===== src/rtl/ne_dot_accum_if.sv =====
// Handshake bundle for ne_dot_accum: carry-save input beats in, accumulated results out.
// The slave modport is the accumulator; the master modport is the upstream/downstream side.
interface ne_dot_accum_if #(
    parameter int WIDTH = 32,
    parameter int ACC_W = 40
);
    logic             in_valid;
    logic             in_ready;
    logic [WIDTH-1:0] in_sum;
    logic [WIDTH-1:0] in_carry;
    logic             in_last;
    logic             out_valid;
    logic             out_ready;
    logic [ACC_W-1:0] out_data;
    logic [7:0]       out_count;
    logic             out_ovf;

    modport slave (
        input  in_valid, in_sum, in_carry, in_last, out_ready,
        output in_ready, out_valid, out_data, out_count, out_ovf
    );

    modport master (
        output in_valid, in_sum, in_carry, in_last, out_ready,
        input  in_ready, out_valid, out_data, out_count, out_ovf
    );
endinterface


===== src/rtl/ne_dot_accum.sv =====
// Dot-product accumulator: resolves carry-save beats (stage P) and sums them into a signed result.
// Optional build macro NE_DOT_ACCUM_SATURATE_EN clamps on overflow instead of wrapping.
module ne_dot_accum #(
    parameter int WIDTH = 32,
    parameter int ACC_W = 40
) (
    input  logic             clk,
    input  logic             rst,
    ne_dot_accum_if.slave    bus
);
    localparam logic [1:0] ST_IDLE = 2'd0;
    localparam logic [1:0] ST_ACC  = 2'd1;
    localparam logic [1:0] ST_DONE = 2'd2;

    localparam logic [ACC_W-1:0] ACC_MAX = {1'b0, {(ACC_W-1){1'b1}}};
    localparam logic [ACC_W-1:0] ACC_MIN = {1'b1, {(ACC_W-1){1'b0}}};

    // Signed overflow: operands agree in sign but the result does not.
    function automatic logic add_ovf(input logic [ACC_W-1:0] a,
                                     input logic [ACC_W-1:0] b,
                                     input logic [ACC_W-1:0] s);
        return (a[ACC_W-1] == b[ACC_W-1]) && (s[ACC_W-1] != a[ACC_W-1]);
    endfunction

    logic [1:0]       state_q, state_d;
    logic             p_valid_q, p_valid_d;
    logic [WIDTH-1:0] p_val_q, p_val_d;
    logic             p_last_q, p_last_d;
    logic [ACC_W-1:0] acc_q, acc_d;
    logic [7:0]       count_q, count_d;
    logic             ovf_q, ovf_d;

    logic             in_ready_s, accept_s, p_adv_s, out_fire_s, add_ovf_s;
    logic [ACC_W-1:0] addend_s, acc_base_s, sum_s, acc_new_s;

    // Handshake qualifiers and the accumulate datapath.
    always_comb begin
        in_ready_s = !p_valid_q || (state_q != ST_DONE);
        accept_s   = bus.in_valid && in_ready_s;
        p_adv_s    = p_valid_q && (state_q != ST_DONE);
        out_fire_s = (state_q == ST_DONE) && bus.out_ready;
        addend_s   = {{(ACC_W-WIDTH){p_val_q[WIDTH-1]}}, p_val_q};
        acc_base_s = (state_q == ST_IDLE) ? {ACC_W{1'b0}} : acc_q;
        sum_s      = acc_base_s + addend_s;
        add_ovf_s  = add_ovf(acc_base_s, addend_s, sum_s);
`ifdef NE_DOT_ACCUM_SATURATE_EN
        if (add_ovf_s) begin
            acc_new_s = acc_base_s[ACC_W-1] ? ACC_MIN : ACC_MAX;
        end else begin
            acc_new_s = sum_s;
        end
`else
        acc_new_s = sum_s;
`endif
    end

    // Next-state for stage P, the FSM and the accumulator registers.
    always_comb begin
        state_d   = state_q;
        p_valid_d = p_valid_q;
        p_val_d   = p_val_q;
        p_last_d  = p_last_q;
        acc_d     = acc_q;
        count_d   = count_q;
        ovf_d     = ovf_q;

        if (accept_s) begin
            p_valid_d = 1'b1;
            p_val_d   = bus.in_sum + bus.in_carry;
            p_last_d  = bus.in_last;
        end else if (p_adv_s) begin
            p_valid_d = 1'b0;
        end else begin
            p_valid_d = p_valid_q;
        end

        case (state_q)
            ST_IDLE, ST_ACC: begin
                if (p_adv_s) begin
                    acc_d   = acc_new_s;
                    ovf_d   = ((state_q == ST_IDLE) ? 1'b0 : ovf_q) | add_ovf_s;
                    if (state_q == ST_IDLE) begin
                        count_d = 8'd1;
                    end else begin
                        count_d = (count_q == 8'd255) ? 8'd255 : count_q + 8'd1;
                    end
                    state_d = p_last_q ? ST_DONE : ST_ACC;
                end else begin
                    state_d = state_q;
                end
            end
            ST_DONE: begin
                // A pending P beat waits here; it starts the next result from IDLE.
                if (out_fire_s) begin
                    state_d = ST_IDLE;
                    ovf_d   = 1'b0;
                end else begin
                    state_d = ST_DONE;
                end
            end
            default: begin
                state_d = ST_IDLE;
            end
        endcase
    end

    // State registers with synchronous reset.
    always_ff @(posedge clk) begin
        if (rst) begin
            state_q   <= ST_IDLE;
            p_valid_q <= 1'b0;
            p_val_q   <= {WIDTH{1'b0}};
            p_last_q  <= 1'b0;
            acc_q     <= {ACC_W{1'b0}};
            count_q   <= 8'd0;
            ovf_q     <= 1'b0;
        end else begin
            state_q   <= state_d;
            p_valid_q <= p_valid_d;
            p_val_q   <= p_val_d;
            p_last_q  <= p_last_d;
            acc_q     <= acc_d;
            count_q   <= count_d;
            ovf_q     <= ovf_d;
        end
    end

    assign bus.in_ready  = in_ready_s;
    assign bus.out_valid = (state_q == ST_DONE);
    assign bus.out_data  = acc_q;
    assign bus.out_count = count_q;
    assign bus.out_ovf   = ovf_q;
endmodule

===== src/flat_wrapper.sv =====
// flat-port wrapper written by rule: the top's interface ports become plain ports
module ne_dot_accum_flat 
#(
    parameter int WIDTH = 32,
    parameter int ACC_W = 40
)
  (clk, rst, bus_in_valid, bus_in_sum, bus_in_carry, bus_in_last, bus_out_ready, bus_in_ready, bus_out_valid, bus_out_data, bus_out_count, bus_out_ovf);
  ne_dot_accum_if #(.WIDTH(WIDTH), .ACC_W(ACC_W)) bus_i ();
  input  logic clk;
  input  logic rst;
  input wire logic [$bits(bus_i.in_valid)-1:0] bus_in_valid;
  input wire logic [$bits(bus_i.in_sum)-1:0] bus_in_sum;
  input wire logic [$bits(bus_i.in_carry)-1:0] bus_in_carry;
  input wire logic [$bits(bus_i.in_last)-1:0] bus_in_last;
  input wire logic [$bits(bus_i.out_ready)-1:0] bus_out_ready;
  output wire logic [$bits(bus_i.in_ready)-1:0] bus_in_ready;
  output wire logic [$bits(bus_i.out_valid)-1:0] bus_out_valid;
  output wire logic [$bits(bus_i.out_data)-1:0] bus_out_data;
  output wire logic [$bits(bus_i.out_count)-1:0] bus_out_count;
  output wire logic [$bits(bus_i.out_ovf)-1:0] bus_out_ovf;
  assign bus_i.in_valid = bus_in_valid;
  assign bus_i.in_sum = bus_in_sum;
  assign bus_i.in_carry = bus_in_carry;
  assign bus_i.in_last = bus_in_last;
  assign bus_i.out_ready = bus_out_ready;
  assign bus_in_ready = bus_i.in_ready;
  assign bus_out_valid = bus_i.out_valid;
  assign bus_out_data = bus_i.out_data;
  assign bus_out_count = bus_i.out_count;
  assign bus_out_ovf = bus_i.out_ovf;
  ne_dot_accum #(.WIDTH(WIDTH), .ACC_W(ACC_W)) u_core (.clk(clk), .rst(rst), .bus(bus_i));
endmodule

===== config.mk =====
export PLATFORM = ihp-sg13g2
export DESIGN_NAME = ne_dot_accum_flat
export DESIGN_NICKNAME = d
export VERILOG_FILES = /design/src/rtl/ne_dot_accum_if.sv /design/src/rtl/ne_dot_accum.sv /design/src/flat_wrapper.sv
export SDC_FILE = /design/constraint.sdc
export NUM_CORES = 1
export LEC_CHECK = 0
export ABC_AREA = 1
export BUFFER_PORTS_ARGS = -buffer_cell sg13g2_buf_4
export CORE_ASPECT_RATIO = 0.75
export CORE_MARGIN = 20
export CORE_UTILIZATION = 40
export CTS_BUF_LIST = sg13g2_buf_4
export CTS_CLUSTER_SIZE = 8
export DETAILED_ROUTE_END_ITERATION = 12
export SLEW_MARGIN = 0
export SYNTH_ARGS = -nofsm -noshare
export SYNTH_HDL_FRONTEND = slang
export SYNTH_SLANG_ARGS = --single-unit

===== constraint.sdc =====
create_clock -name clk -period 2.7 [get_ports clk]
set_input_delay 0 -clock clk [delete_from_list [all_inputs] [get_ports clk]]
set_output_delay 0 -clock clk [all_outputs]
set_load 0.005 [all_outputs]

Word level (Yosys, flattened, before mapping)

Cells that the tools add are included.

Latch bits: 0
Flip-flop bits (word level): 85
Bits in read-only memories: 0
Memories: 0
Word-level logic and storage cells: 44
Memory bits (writable): 0
Bits of input ports: 69
Output and inout bits: 51

Bitwise logic cells: 1
Eq/ne operators: 8
Multiplexer cells: 13
Add/subtract/negate cells: 3
Div/mod/pow operators: 0
Reductions and logical operators: 12
Shifts and indexed selects: 0
Order comparisons: 0
$mul: 0

Operator list:

| kind                | count |
|---|---|
| $add 40x40->40      | 1 |
| $mux 40             | 1 |
| $add 32x32->32      | 1 |
| $mux 8              | 2 |
| $add 8x1->8 const B | 1 |
| $eq 8x8->1 const B  | 1 |
| $mux 2              | 3 |
| $mux 1              | 5 |
| $logic_and 1x1->1   | 4 |
| $ne 2x1->1 const B  | 2 |
| $pmux 2 s2          | 1 |
| $reduce_bool 2->1   | 2 |
| $reduce_and 3->1    | 1 |
| $eq 2x1->1 const B  | 1 |
| $eq 2x2->1 const B  | 1 |
| $logic_not 2->1     | 1 |
| $ne 2x2->1 const B  | 1 |
| $pmux 1 s2          | 1 |
| $reduce_and 2->1    | 1 |
| $reduce_or 2->1     | 1 |
| $eq 1x1->1          | 1 |
| $logic_not 1->1     | 1 |
| $logic_or 1x1->1    | 1 |
| $ne 1x1->1          | 1 |
| $or 1x1->1          | 1 |

Logic depth before layout (Yosys ltp)

Gate-level depths: netlist of the first run.

Word-level depth: 8
Depth in mapped cells: 34
Depth with buffers taken out: 34

Worst setup path before layout of the first run

No wires, ideal clock.

Kind: register to register
Start point: register u_core.state_q[0]
End point: register u_core.ovf_q, in the netlist u_core.bus.out_ovf
Data arrival time: 2.208 ns
Slack: 0.373 ns
Stages on the path, launching flop included: 33
Path through: dfrbpq_1 nor2_2 buf_8 nor2b_2 xor2_1 nand2_2 nand3_1 nand3_1 nand2_2 nand2_2 nand2_2 nand2_2 nand3_1 and2_2 inv_2 o21ai_1 nand2_2 nand2_2 nand2_2 nand2_2 nand3_1 nand2_2 nand2_2 nand2_2 nand2_2 nand2_2 nand2_2 nand2_2 nand3_1 nand3_1 nand2_1 nor2b_1 nor2b_2

Cells in the longest elaborated chain, start to end: 8

RTL lines:

| element                | RTL line                                                   | RTL |
|---|---|---|
| start, declared        | ne_dot_accum.sv:25                                         | `logic [1:0] state_q, state_d;` |
| start signal, assigned | ne_dot_accum.sv:118                                        | `state_q <= state_d;` |
| $logic_not 2->1        | ne_dot_accum.sv:43, ne_dot_accum.sv:77, ne_dot_accum.sv:81 |  |
| $mux 40                | ne_dot_accum.sv:43                                         | `acc_base_s = (state_q == ST_IDLE) ? {ACC_W{1'b0}} : acc_q;` |
| $add 40x40->40         | ne_dot_accum.sv:44                                         | `sum_s = acc_base_s + addend_s;` |
| $ne 1x1->1             | ne_dot_accum.sv:22                                         | `return (a[ACC_W-1] == b[ACC_W-1]) && (s[ACC_W-1] != a[ACC_W-1]);` |
| $logic_and 1x1->1      | ne_dot_accum.sv:22                                         |  |
| $or 1x1->1             | ne_dot_accum.sv:81                                         | `ovf_d = ((state_q == ST_IDLE) ? 1'b0 : ovf_q) \| add_ovf_s;` |
| $mux 1                 | ne_dot_accum.sv:79                                         | `if (p_adv_s) begin` |
| $pmux 1 s2             | ne_dot_accum.sv:77                                         | `case (state_q)` |
| end signal, assigned   | ne_dot_accum.sv:124                                        | `ovf_q <= ovf_d;` |
| end, declared          | ne_dot_accum.sv:31                                         | `logic ovf_q, ovf_d;` |

Parallel ways exist; a longest one is shown, timed or not. The select of a mux whose other input is x is not followed.
A chain may end at the register's enable or synchronous reset.

Final worst setup path of the first run

Ends and elaborated chain as after synthesis.

==> impl_metrics.env, run 1 <==
export IMPL_ys_seq_area_share_pct=33.8
export IMPL_crit_fanout=8
export IMPL_drt_antenna_violating_nets=0
export IMPL_finalSetupTns_ps=0
export IMPL_critPathMaxStageDelay_ps=200
export IMPL_grt_setup_unrepaired="yes"
export IMPL_worstSkewPairLatency_ps=310
export IMPL_die_h_um=192
export IMPL_setup_violations=0
export IMPL_period_share_pct=92.0
export IMPL_avgViaCountPerCell=5.24
export IMPL_dr_pass1_iters=4
export IMPL_grt_start_max_net_pins=17
export IMPL_cts_sinks=85
export IMPL_fp_coreArea_mm2=0.0299
export IMPL_place_port_buffers=119
export IMPL_grt_pass1_wl_mm=40.6
export IMPL_worst_pin_slew_ps=257
export IMPL_cp_start_kind="flop"
export IMPL_crit_type="reg -> reg"
export IMPL_crit_top_cell="nand2_2"
export IMPL_worstHoldStart="bus_in_sum[4]"
export IMPL_die_width_um=243
export IMPL_cts_tree="done"
export IMPL_yosysMostFrequentCell="nand2_1"
export IMPL_synth_warnings=1
export IMPL_gp_congestion=0.532
export IMPL_initial_core_util_pct=41.3
export IMPL_yosysTopAreaCell="dfrbpq_1"
export IMPL_htreeDepth=4
export IMPL_arrival_ps=2680
export IMPL_fmax_mhz=402
export IMPL_synth_avg_cell_area_um2=12.0
export IMPL_synth_area_leaders="dfrbpq_1 34%, a21oi_1 11%, nand2_1 9.3%"
export IMPL_p_per_area_mw_per_mm2=195
export IMPL_end_kind="flop"
export IMPL_drv_fanout=1
export IMPL_ir_worst_vdd_mv=6.65
export IMPL_routed_wl_mm=25.2
export IMPL_nets=1368
export IMPL_drive_gt1_share_pct=15.2
export IMPL_drc_errors=0
export IMPL_maxCapViolations=0
export IMPL_violations="fanout limit"
export IMPL_grtUsageTotal_pct=7.31
export IMPL_fp_row_count=39
export IMPL_p_leak_uw=0.964
export IMPL_nWellTaps=0
export IMPL_slew_headroom_pct=89.7
export IMPL_synth_area_mm2=0.0123
export IMPL_io_pins=120
export IMPL_totalPowerFinal_uw=3000
export IMPL_startpoint="u_core.state_q[0]$_SDFFE_PP0P_"
export IMPL_r2r_end="u_core.bus.out_ovf$_SDFFE_PP0P_"
export IMPL_reg2reg_from="u_core.state_q[0]$_SDFFE_PP0P_"
export IMPL_rr_worst_depth=32
export IMPL_synth_distinct_cells=32
export IMPL_netlist_top_cells_count="158 x nand2_1, 151 x inv_1, 148 x a21oi_1"
export IMPL_antenna_found_initial=0
export IMPL_status="finished with violations"
export IMPL_multi_input_area_mm2=0.00700
export IMPL_drt_iter0_markers=232
export IMPL_required_ps=2890
export IMPL_grt_pass1_vias=7160
export IMPL_fin_crit_ps=2490
export IMPL_root_buffer="buf_4"
export IMPL_numCtsBuffers=17
export IMPL_syn_to_final_growth_pct=24.7
export IMPL_min_path_type="in -> reg"
export IMPL_overflow=0
export IMPL_ys_flop_type="dfrbpq_1"
export IMPL_num_fill_cells=1883
export IMPL_synth_top_area_share_pct=33.8
export IMPL_die_area_mm2=0.0466
export IMPL_dp_hpwl_mm=20.8
export IMPL_skew_ps=10.3
export IMPL_critical_path_top_delay_family="simple AND/OR/NAND/NOR gates"
export IMPL_cp_slowest_cell="dfrbpq_2"
export IMPL_clock_path_buffers=2
export IMPL_wl_per_cell_um=19.3
export IMPL_path_buf_inv=1
export IMPL_maxSlewViolCount=0
export IMPL_clk_pin_slew_ps=50
export IMPL_register_area_mm2=0.00417
export IMPL_synthesis_instances=1029
export IMPL_hold_viol_final=0
export IMPL_holdPathStages=4
export IMPL_num_vias=6852
export IMPL_whs_endpoint="u_core.p_val_q[4]$_SDFFE_PP0P_"
export IMPL_num_antenna_cells=0
export IMPL_synth_seq_cells=85
export IMPL_r2r_slack_ps=210
how the worst max path moves through the flow:
stage | to | slack, ps | cells after the start
2_1_floorplan | u_core.bus.out_ovf$_SDFFE_PP0P_ | 370 | 32
3_3_place_gp | u_core.bus.out_ovf$_SDFFE_PP0P_ | 190 | 32
3_5_place_dp | u_core.bus.out_ovf$_SDFFE_PP0P_ | 100 | 31
4_1_cts | u_core.bus.out_ovf$_SDFFE_PP0P_ | 80 | 31
5_1_grt | u_core.bus.out_data[28]$_SDFFE_PP0P_ | -30 | 28
6_report | u_core.bus.out_ovf$_SDFFE_PP0P_ | 210 | 32
metrics by stage:
step	instances	instance area [um^2]	util [%]	setup WS, ps	hold slack (ps)
global route	1308	15400	51.5	-34.2	6.37
global placement	1246	14700	49.1	187	155
finish	1308	15400	51.5	215	21.4
CTS	1285	15200	50.8	75.6	0.356
floorplan	1113	12900	-	373	139
detailed placement	1246	14700	49.1	97.8	160
cell families (layout without fill, tap and decap cells):
| family | count (synthesis) | after routing | share of synthesized area (%) |
|---|---|---|---|
| compound gates | 263 | 263 | 19.7 |
| xor+xnor | 76 | 76 | 8.94 |
| buf+inv | 189 | 384 | 9.79 |
| flops | 85 | 85 | 33.8 |
| other cells | 1 | 85 | 0.0588 |
| simple gates | 415 | 415 | 27.8 |
repair_timing:
| item | in CTS | in global routing |
|---|---|---|
| hold endpoints to repair | 13 | 1 |
| hold buffers | 11 | 1 |
| endpoints found under the setup margin | 0 | 17 |
| setup buffers | 0 | 22 |
| gates resized for setup | 0 | 18 |
flip-flops by register name (all words and copies together) (netlist names):
register and cells:
u_core.bus.out_count 8, u_core.bus.out_data 40, u_core.p_last_q 1, u_core.state_q 2, u_core.p_val_q 32, u_core.bus.out_ovf 1, u_core.p_valid_q 1
cell usage in the layout, fill, tap and decap left out, drive strengths merged, types with 3 or more instances in the layout:
| master | count |
|---|---|
| buf | 206 |
| nand2 | 192 |
| inv | 166 |
| a21oi | 148 |
| o21ai | 105 |
| nor2 | 100 |
| tiehi | 85 |
| dfrbpq | 85 |
| xnor2 | 50 |
| nand3 | 36 |
| xor2 | 26 |
| nor3 | 19 |
| nor2b | 19 |
| nand2b | 17 |
| or2 | 16 |
| dlygate4sd3 | 12 |
| and3 | 11 |
| a221oi | 5 |
| a22oi | 3 |
| and2 | 3 |
area by class of cell:
| cell class | instances | area share (%) |
|---|---|---|
| Inverter | 155 | 5.55 |
| Timing Repair Buffer | 201 | 15.8 |
| Clock inverter | 11 | 0.389 |
| Sequential cell | 85 | 27.1 |
| Multi-Input combinational cell | 754 | 45.5 |
| Tie cell | 85 | 4.01 |
| Clock buffer | 17 | 1.60 |
worst reg2reg max path, delay by kind of cell, from the launching register on:
family / cells / stage delay (ps)
flops: 1 / 200
simple gates: 29 / 1860
compound gates: 2 / 310
buf+inv: 1 / 30
power breakdown:
group	internal (uW)	switching (uW)	total [uW]
Combinational	265	316	581
Clock	242	317	560
Sequential	1810	51.0	1860
metal layers:
metal | GRT usage (%) | vias to the layer above | routed length [um]
Metal5 | 0 | - | 40
Metal4 | 0 | 2 | 277
Metal3 | 13.4 | 62 | 12400
Metal2 | 16.1 | 2975 | 12600
Metal1 | - | 3813 | -
Note: power is estimated with default switching activity, not from simulation.
==> run 2, diff against run 1 <==
- ABC_AREA: 1 -> unset
==> run 2 against run 1 <==
Effect of this change: the flow finishes with violations (fanout limit, setup timing); worst hold slack barely moved; synthesized area rose by 32%; cell count rose by 28%; clock-buffer cell count did not move; fmax fell by 12%; critical path type unchanged; critical endpoint is now u_core.bus.out_data[39]$_SDFFE_PP0P_; highest routed layer unchanged.
==> impl_metrics.env, run 2 <==
export IMPL_status="finished with violations"
export IMPL_violations="fanout limit, setup timing"
export IMPL_fmax_mhz=353
export IMPL_die_width_um=273
export IMPL_die_h_um=215
export IMPL_totalPowerFinal_uw=3210
export IMPL_yosysTopAreaCell="dfrbpq_1"
export IMPL_fin_hold_ws_ps=21.2
export IMPL_hold_viol_final=0
export IMPL_cts_tree="done"
export IMPL_overflow=0
export IMPL_cp_slowest_cell="or4_2"
export IMPL_grt_setup_unrepaired="yes"
export IMPL_cts_sinks=85
export IMPL_crit_top_cell="a221oi_1"
export IMPL_drv_fanout=1
export IMPL_final_common_cell="o21ai_1"
export IMPL_finalWorstSetupSlack_ps=-137
export IMPL_crit_fanout=4
export IMPL_synth_top_area_share_pct=25.5
export IMPL_root_buffer="buf_4"
export IMPL_gp_congestion=0.565
export IMPL_reg2reg_from="u_core.bus.out_data[0]$_SDFFE_PP0P_"
export IMPL_startpoint="u_core.bus.out_data[0]$_SDFFE_PP0P_"
export IMPL_fin_crit_ps=2840
export IMPL_synth_warnings=1
export IMPL_skew_ps=11.7
export IMPL_arrival_ps=3020
export IMPL_place_port_buffers=119
export IMPL_required_ps=2890
export IMPL_grtUsageTotal_pct=8.75
export IMPL_antenna_found_initial=0
export IMPL_register_area_mm2=0.00417
export IMPL_synth_area_mm2=0.0163
export IMPL_synth_distinct_cells=41
export IMPL_p_per_area_mw_per_mm2=165
export IMPL_numCtsBuffers=17
export IMPL_avgViaCountPerCell=5.99
export IMPL_clk_pin_slew_ps=50
export IMPL_r2r_slack_ps=-140
export IMPL_drc_errors=0
export IMPL_p_leak_uw=1.33
export IMPL_setup_violations=11
export IMPL_grt_pass1_vias=9996
export IMPL_critPathMaxStageDelay_ps=270
export IMPL_min_path_type="in -> reg"
export IMPL_rr_worst_depth=18
export IMPL_nWellTaps=0
export IMPL_netlist_top_cells_count="205 x o21ai_1, 159 x nand2_1, 139 x nor2_1"
export IMPL_critical_path_top_delay_family="simple AND/OR/NAND/NOR gates"
export IMPL_clock_path_buffers=2
export IMPL_maxSlewViolCount=0
export IMPL_num_vias=10000
export IMPL_crit_type="reg -> reg"
export IMPL_fin_util_pct=49.2
export IMPL_maxCapViolations=0
export IMPL_syn_to_final_growth_pct=19.5
export IMPL_grt_start_max_net_pins=17
export IMPL_htreeDepth=4
export IMPL_worstSkewPairLatency_ps=320
export IMPL_synthSimpleGateAreaFrac_pct=28.0
export IMPL_endpoint="u_core.bus.out_data[39]$_SDFFE_PP0P_"
export IMPL_num_fill_cells=2501
export IMPL_dpl_cell_area_mm2=0.0185
export IMPL_period_share_pct=105
export IMPL_die_area_mm2=0.0587
export IMPL_finalInstanceArea_mm2=0.0195
export IMPL_yosysMostFrequentCell="o21ai_1"
export IMPL_synth_seq_cells=85
export IMPL_slew_headroom_pct=85.9
export IMPL_synth_xor_area_share_pct=8.10
export IMPL_worst_pin_slew_ps=352
export IMPL_dr_pass1_iters=5
export IMPL_nets=1735
export IMPL_largest_reg_flops=40
export IMPL_fp_row_count=45
export IMPL_r2r_end="u_core.bus.out_data[39]$_SDFFE_PP0P_"
export IMPL_path_depth=18
export IMPL_dp_hpwl_mm=31.9
export IMPL_cp_start_kind="flop"
export IMPL_routed_wl_mm=39.6
export IMPL_io_pins=120
export IMPL_muxShareOfSynthArea_pct=1.12
export IMPL_wl_per_cell_um=23.6
export IMPL_fp_coreArea_mm2=0.0396
export IMPL_final_cell_mix="205 x o21ai_1, 179 x buf_1, 158 x nand2_1, 138 x buf_4, 136 x nor2_1"
export IMPL_finalSetupTns_ps=-1060
export IMPL_synth_area_leaders="dfrbpq_1 26%, o21ai_1 11%, nand2_1 7.1%"
export IMPL_drive_gt1_share_pct=11.0
export IMPL_end_kind="flop"
export IMPL_drt_antenna_violating_nets=0
export IMPL_path_buf_inv=2
export IMPL_initial_core_util_pct=41.2
export IMPL_synth_comb_area_leader="simple AND/OR/NAND/NOR gates"
export IMPL_ys_flop_type="dfrbpq_1"
export IMPL_num_antenna_cells=0
export IMPL_ir_worst_vdd_mv=3.68
export IMPL_grt_pass1_wl_mm=61.0
export IMPL_drt_iter0_markers=487
export IMPL_path_cells="and3_2 -> a21oi_2 -> or4_2 -> a221oi_1 -> a221oi_1 -> o21ai_1 -> nand3_1 -> buf_1 -> nand3_1 -> buf_1 -> nand3b_1 -> nand4_1 -> a21oi_2 -> a221oi_1 -> o21ai_1 -> nor3_2 -> or4_1 -> nand4_1"
export IMPL_ys_seq_area_share_pct=25.5
export IMPL_synth_avg_cell_area_um2=11.9
export IMPL_multi_input_area_mm2=0.0105
export IMPL_synthesis_instances=1366
export IMPL_synth_compound_area_share_pct=26.9
==> run 2: cell count changes after synthesis, sizes merged, moves of 21 or more <==
cell,change
a21o,+31
nand2,-33
and2,+28
o21ai,+100
a22oi,+59
a21oi,-21
nor2,+40
nor3,+23
buf,+103
inv,-100
==> run 2: final cells by class <==
cell class | instances | share of cell area (%)
multi-input cells | 1087 | 54.0
flip-flops and latches | 85 | 21.4
repair buffers | 335 | 18.3
tie cells | 85 | 3.17
inverters | 55 | 1.57
clock buffers | 17 | 1.27
clock inverters | 11 | 0.307
==> run 2: worst register-to-register path, stage delays in order (launching register included) <==
cell and delay [ps]:
dfrbpq_2 200, and3_2 150, a21oi_2 40, or4_2 270, a221oi_1 210, a221oi_1 180, o21ai_1 210, nand3_1 140
buf_1 100, nand3_1 80, buf_1 90, nand3b_1 100, nand4_1 90, a21oi_2 70, a221oi_1 260, o21ai_1 160
nor3_2 150, or4_1 140, nand4_1 100
==> run 2: how the worst min path moves through the flow <==
stage	start	endpoint	cells past startpoint
floorplan	bus_in_last	u_core.p_last_q$_SDFFE_PP0P_	2
global placement	rst	u_core.bus.out_data[8]$_SDFFE_PP0P_	2
detailed placement	rst	u_core.bus.out_data[8]$_SDFFE_PP0P_	2
CTS	bus_in_carry[7]	u_core.p_val_q[7]$_SDFFE_PP0P_	5
global route	bus_in_sum[6]	u_core.p_val_q[6]$_SDFFE_PP0P_	5
finish	bus_in_sum[6]	u_core.p_val_q[6]$_SDFFE_PP0P_	5
==> run 2: power by group <==
group	switching, uW	internal (uW)
combinational	452	334
clock	323	242
sequential	65.0	1790
==> run 2: cells by family after synthesis <==
| family | Yosys count |
|---|---|
| AOI/OAI and AO/OA | 445 |
| DFF | 85 |
| other | 1 |
| muxes | 10 |
| and+or+nand+nor | 541 |
| buffers and inverters | 193 |
| xor gates and xnor gates | 91 |
==> run 2: stage by stage <==
stage               setup WS, ps  std cells
floorplan                   4.12       1450
global placement            7.68       1595
detailed placement          -114       1595
CTS                        -31.1       1650
global route                -298       1675
finish                      -137       1675
==> run 2: repair_timing <==
item,in CTS,in global routing
hold endpoints to repair,13,1
hold buffers,17,1
setup endpoints to repair,11,19
resized for setup,9,22
pin swaps,26,38
setup buffers,11,25
==> run 2: per-layer routing <==
metal	share of wire, %	wire length (um)	vias to the layer above	global-route usage [%]
Metal5	0.25	99	-	0.0651
Metal4	2.4	951	6	0.00743
Metal3	53	20800	215	17.0
Metal2	45	17800	4544	17.9
Metal1	-	-	5276	-
==> run 3, diff against run 2 <==
- ABC_AREA: unset -> 1
- CORE_ASPECT_RATIO: 0.75 -> 1.2
==> run 3 against run 2 <==
Effect of this change: the flow finishes with violations (fanout limit); worst hold slack got worse by 2.9 ps; final area fell by 21%; sequential power about the same; global-route usage decreased by 1.6 points; die area shrank 21%; via count decreased by 33%; flip-flop and latch count is the same; wire length fell by 37%; clock skew shrank 3.6 ps; utilization is 1.8 points higher; sequential share of layout area increased by 5.6 points.
==> impl_metrics.env, run 3 (synthesized netlist as in run 1, its figures left out) <==
export IMPL_status="finished with violations"
export IMPL_violations="fanout limit"
export IMPL_die_h_um=232
export IMPL_gp_congestion=0.526
export IMPL_nets=1369
export IMPL_syn_to_final_growth_pct=24.8
export IMPL_fp_row_count=50
export IMPL_wl_per_cell_um=19.0
export IMPL_required_ps=2890
export IMPL_grt_pass1_wl_mm=39.3
export IMPL_pre_cts_ws_ps=68.8
export IMPL_crit_top_cell="nand2_2"
export IMPL_rr_worst_depth=33
export IMPL_final_cell_mix="162 x inv_1, 148 x nand2_1, 147 x a21oi_1, 136 x buf_4, 105 x o21ai_1"
export IMPL_grt_start_max_net_pins=17
export IMPL_crit_fanout=5
export IMPL_skew_ps=8.11
export IMPL_p_leak_uw=0.978
export IMPL_fin_crit_ps=2540
export IMPL_maxCapViolations=0
export IMPL_slew_headroom_pct=90.2
export IMPL_antenna_found_initial=0
export IMPL_num_antenna_cells=0
export IMPL_startpoint="u_core.state_q[0]$_SDFFE_PP0P_"
export IMPL_r2r_end="u_core.bus.out_data[37]$_SDFFE_PP0P_"
export IMPL_r2r_slack_ps=160
export IMPL_cts_sinks=85
export IMPL_drc_errors=0
export IMPL_clk_pin_slew_ps=50
export IMPL_htreeDepth=4
export IMPL_grt_use_metal3_pct=11.4
export IMPL_numCtsBuffers=17
export IMPL_root_buffer="buf_4"
export IMPL_setup_violations=0
export IMPL_avgViaCountPerCell=5.10
export IMPL_drive_gt1_share_pct=15.0
export IMPL_routed_wl_mm=24.8
export IMPL_dpl_cell_area_mm2=0.0147
export IMPL_die_area_mm2=0.0466
export IMPL_worstSkewPairLatency_ps=300
export IMPL_die_width_um=200
export IMPL_critPathMaxStageDelay_ps=200
export IMPL_initial_core_util_pct=40.8
export IMPL_finalInstanceArea_mm2=0.0154
export IMPL_dr_pass1_iters=4
export IMPL_overflow=0
export IMPL_grt_pass1_vias=6708
export IMPL_fp_coreArea_mm2=0.0302
export IMPL_finalWorstSetupSlack_ps=164
export IMPL_arrival_ps=2730
export IMPL_metal4_usage_pct=0.0375
export IMPL_drt_antenna_violating_nets=0
export IMPL_place_port_buffers=119
export IMPL_fin_util_pct=51.0
export IMPL_dp_hpwl_mm=20.5
export IMPL_cts_tree="done"
export IMPL_io_pins=120
export IMPL_hold_viol_final=0
export IMPL_busiest_layer="Metal2"
export IMPL_num_vias=6680
export IMPL_grtUsageTotal_pct=7.12
export IMPL_ir_worst_vdd_mv=3.69
export IMPL_maxSlewViolCount=0
export IMPL_cp_slowest_cell="dfrbpq_2"
export IMPL_p_per_area_mw_per_mm2=193
export IMPL_drv_fanout=1
export IMPL_crit_type="reg -> reg"
export IMPL_grt_setup_unrepaired="yes"
export IMPL_worst_pin_slew_ps=245
export IMPL_fmax_mhz=394
export IMPL_end_kind="flop"
export IMPL_period_share_pct=93.9
export IMPL_metal2_usage_pct=17.6
export IMPL_endpoint="u_core.bus.out_data[37]$_SDFFE_PP0P_"
export IMPL_fin_hold_ws_ps=18.3
export IMPL_clock_path_buffers=2
export IMPL_reg2reg_from="u_core.state_q[0]$_SDFFE_PP0P_"
export IMPL_final_common_cell="inv_1"
export IMPL_drt_iter0_markers=184
export IMPL_cp_start_kind="flop"
export IMPL_largest_reg_flops=40
export IMPL_min_path_type="in -> reg"
export IMPL_nWellTaps=0
==> run 3: worst min-delay path by stage <==
| stage | endpoint | slack (ps) | depth (start not counted) | startpoint |
|---|---|---|---|---|
| after detailed placement | u_core.p_valid_q$_SDFFE_PP0P_ | 160 | 2 | rst |
| after CTS | u_core.p_val_q[5]$_SDFFE_PP0P_ | 4 | 5 | bus_in_carry[5] |
| after global placement | u_core.p_valid_q$_SDFFE_PP0P_ | 160 | 2 | rst |
| final | u_core.p_val_q[31]$_SDFFE_PP0P_ | 20 | 4 | bus_in_sum[31] |
| after floorplan | u_core.p_val_q[0]$_SDFFE_PP0P_ | 140 | 2 | bus_in_sum[0] |
| after global routing | u_core.p_val_q[31]$_SDFFE_PP0P_ | 20 | 4 | bus_in_sum[31] |
==> run 3: repair_timing <==
item | in CTS | in global routing
setup endpoints to repair | 0 | 16
hold endpoints to repair | 12 | 0
setup buffers | 0 | 24
hold buffers | 13 | 0
resized for setup | 0 | 14
==> run 3: stage by stage <==
stage	TNS [ps]	std cells	total power, uW
2_1_floorplan	0	1113	2230
3_3_place_gp	0	1244	2430
3_5_place_dp	0	1244	2430
4_1_cts	0	1285	3000
5_1_grt	-291	1309	3140
6_report	0	1309	2980
==> run 3: cell type report <==
cell class / count / area, um^2
repair buffers: 202 / 2450
inverters: 155 / 855
multi-input cells: 754 / 7000
clock buffers: 17 / 247
fillers: 1936 / 14800
flip-flops and latches: 85 / 4170
clock inverters: 11 / 59.9
tie cells: 85 / 617
==> run 3: where the power goes <==
group / switching, uW / total (uW) / internal, uW
sequential: 50.3 / 1860 / 1810
combinational: 309 / 574 / 264
clock: 304 / 547 / 242
total: 663 / 2980 / 2310
==> run 3: worst max-delay path, delay by kind of cell (launching register included) <==
| family | cells | cell delay (ps) |
|---|---|---|
| buffers and inverters | 3 | 180 |
| flip-flops | 1 | 200 |
| AND/OR/NAND/NOR | 28 | 1750 |
| AO/OA/AOI/OAI | 2 | 290 |
==> run 3: layer usage <==
metal | wire [um] | part of all wire [%]
Metal3 | 10600 | 43
Metal5 | 0 | 0
Metal4 | 592 | 2.4
Metal2 | 13600 | 55
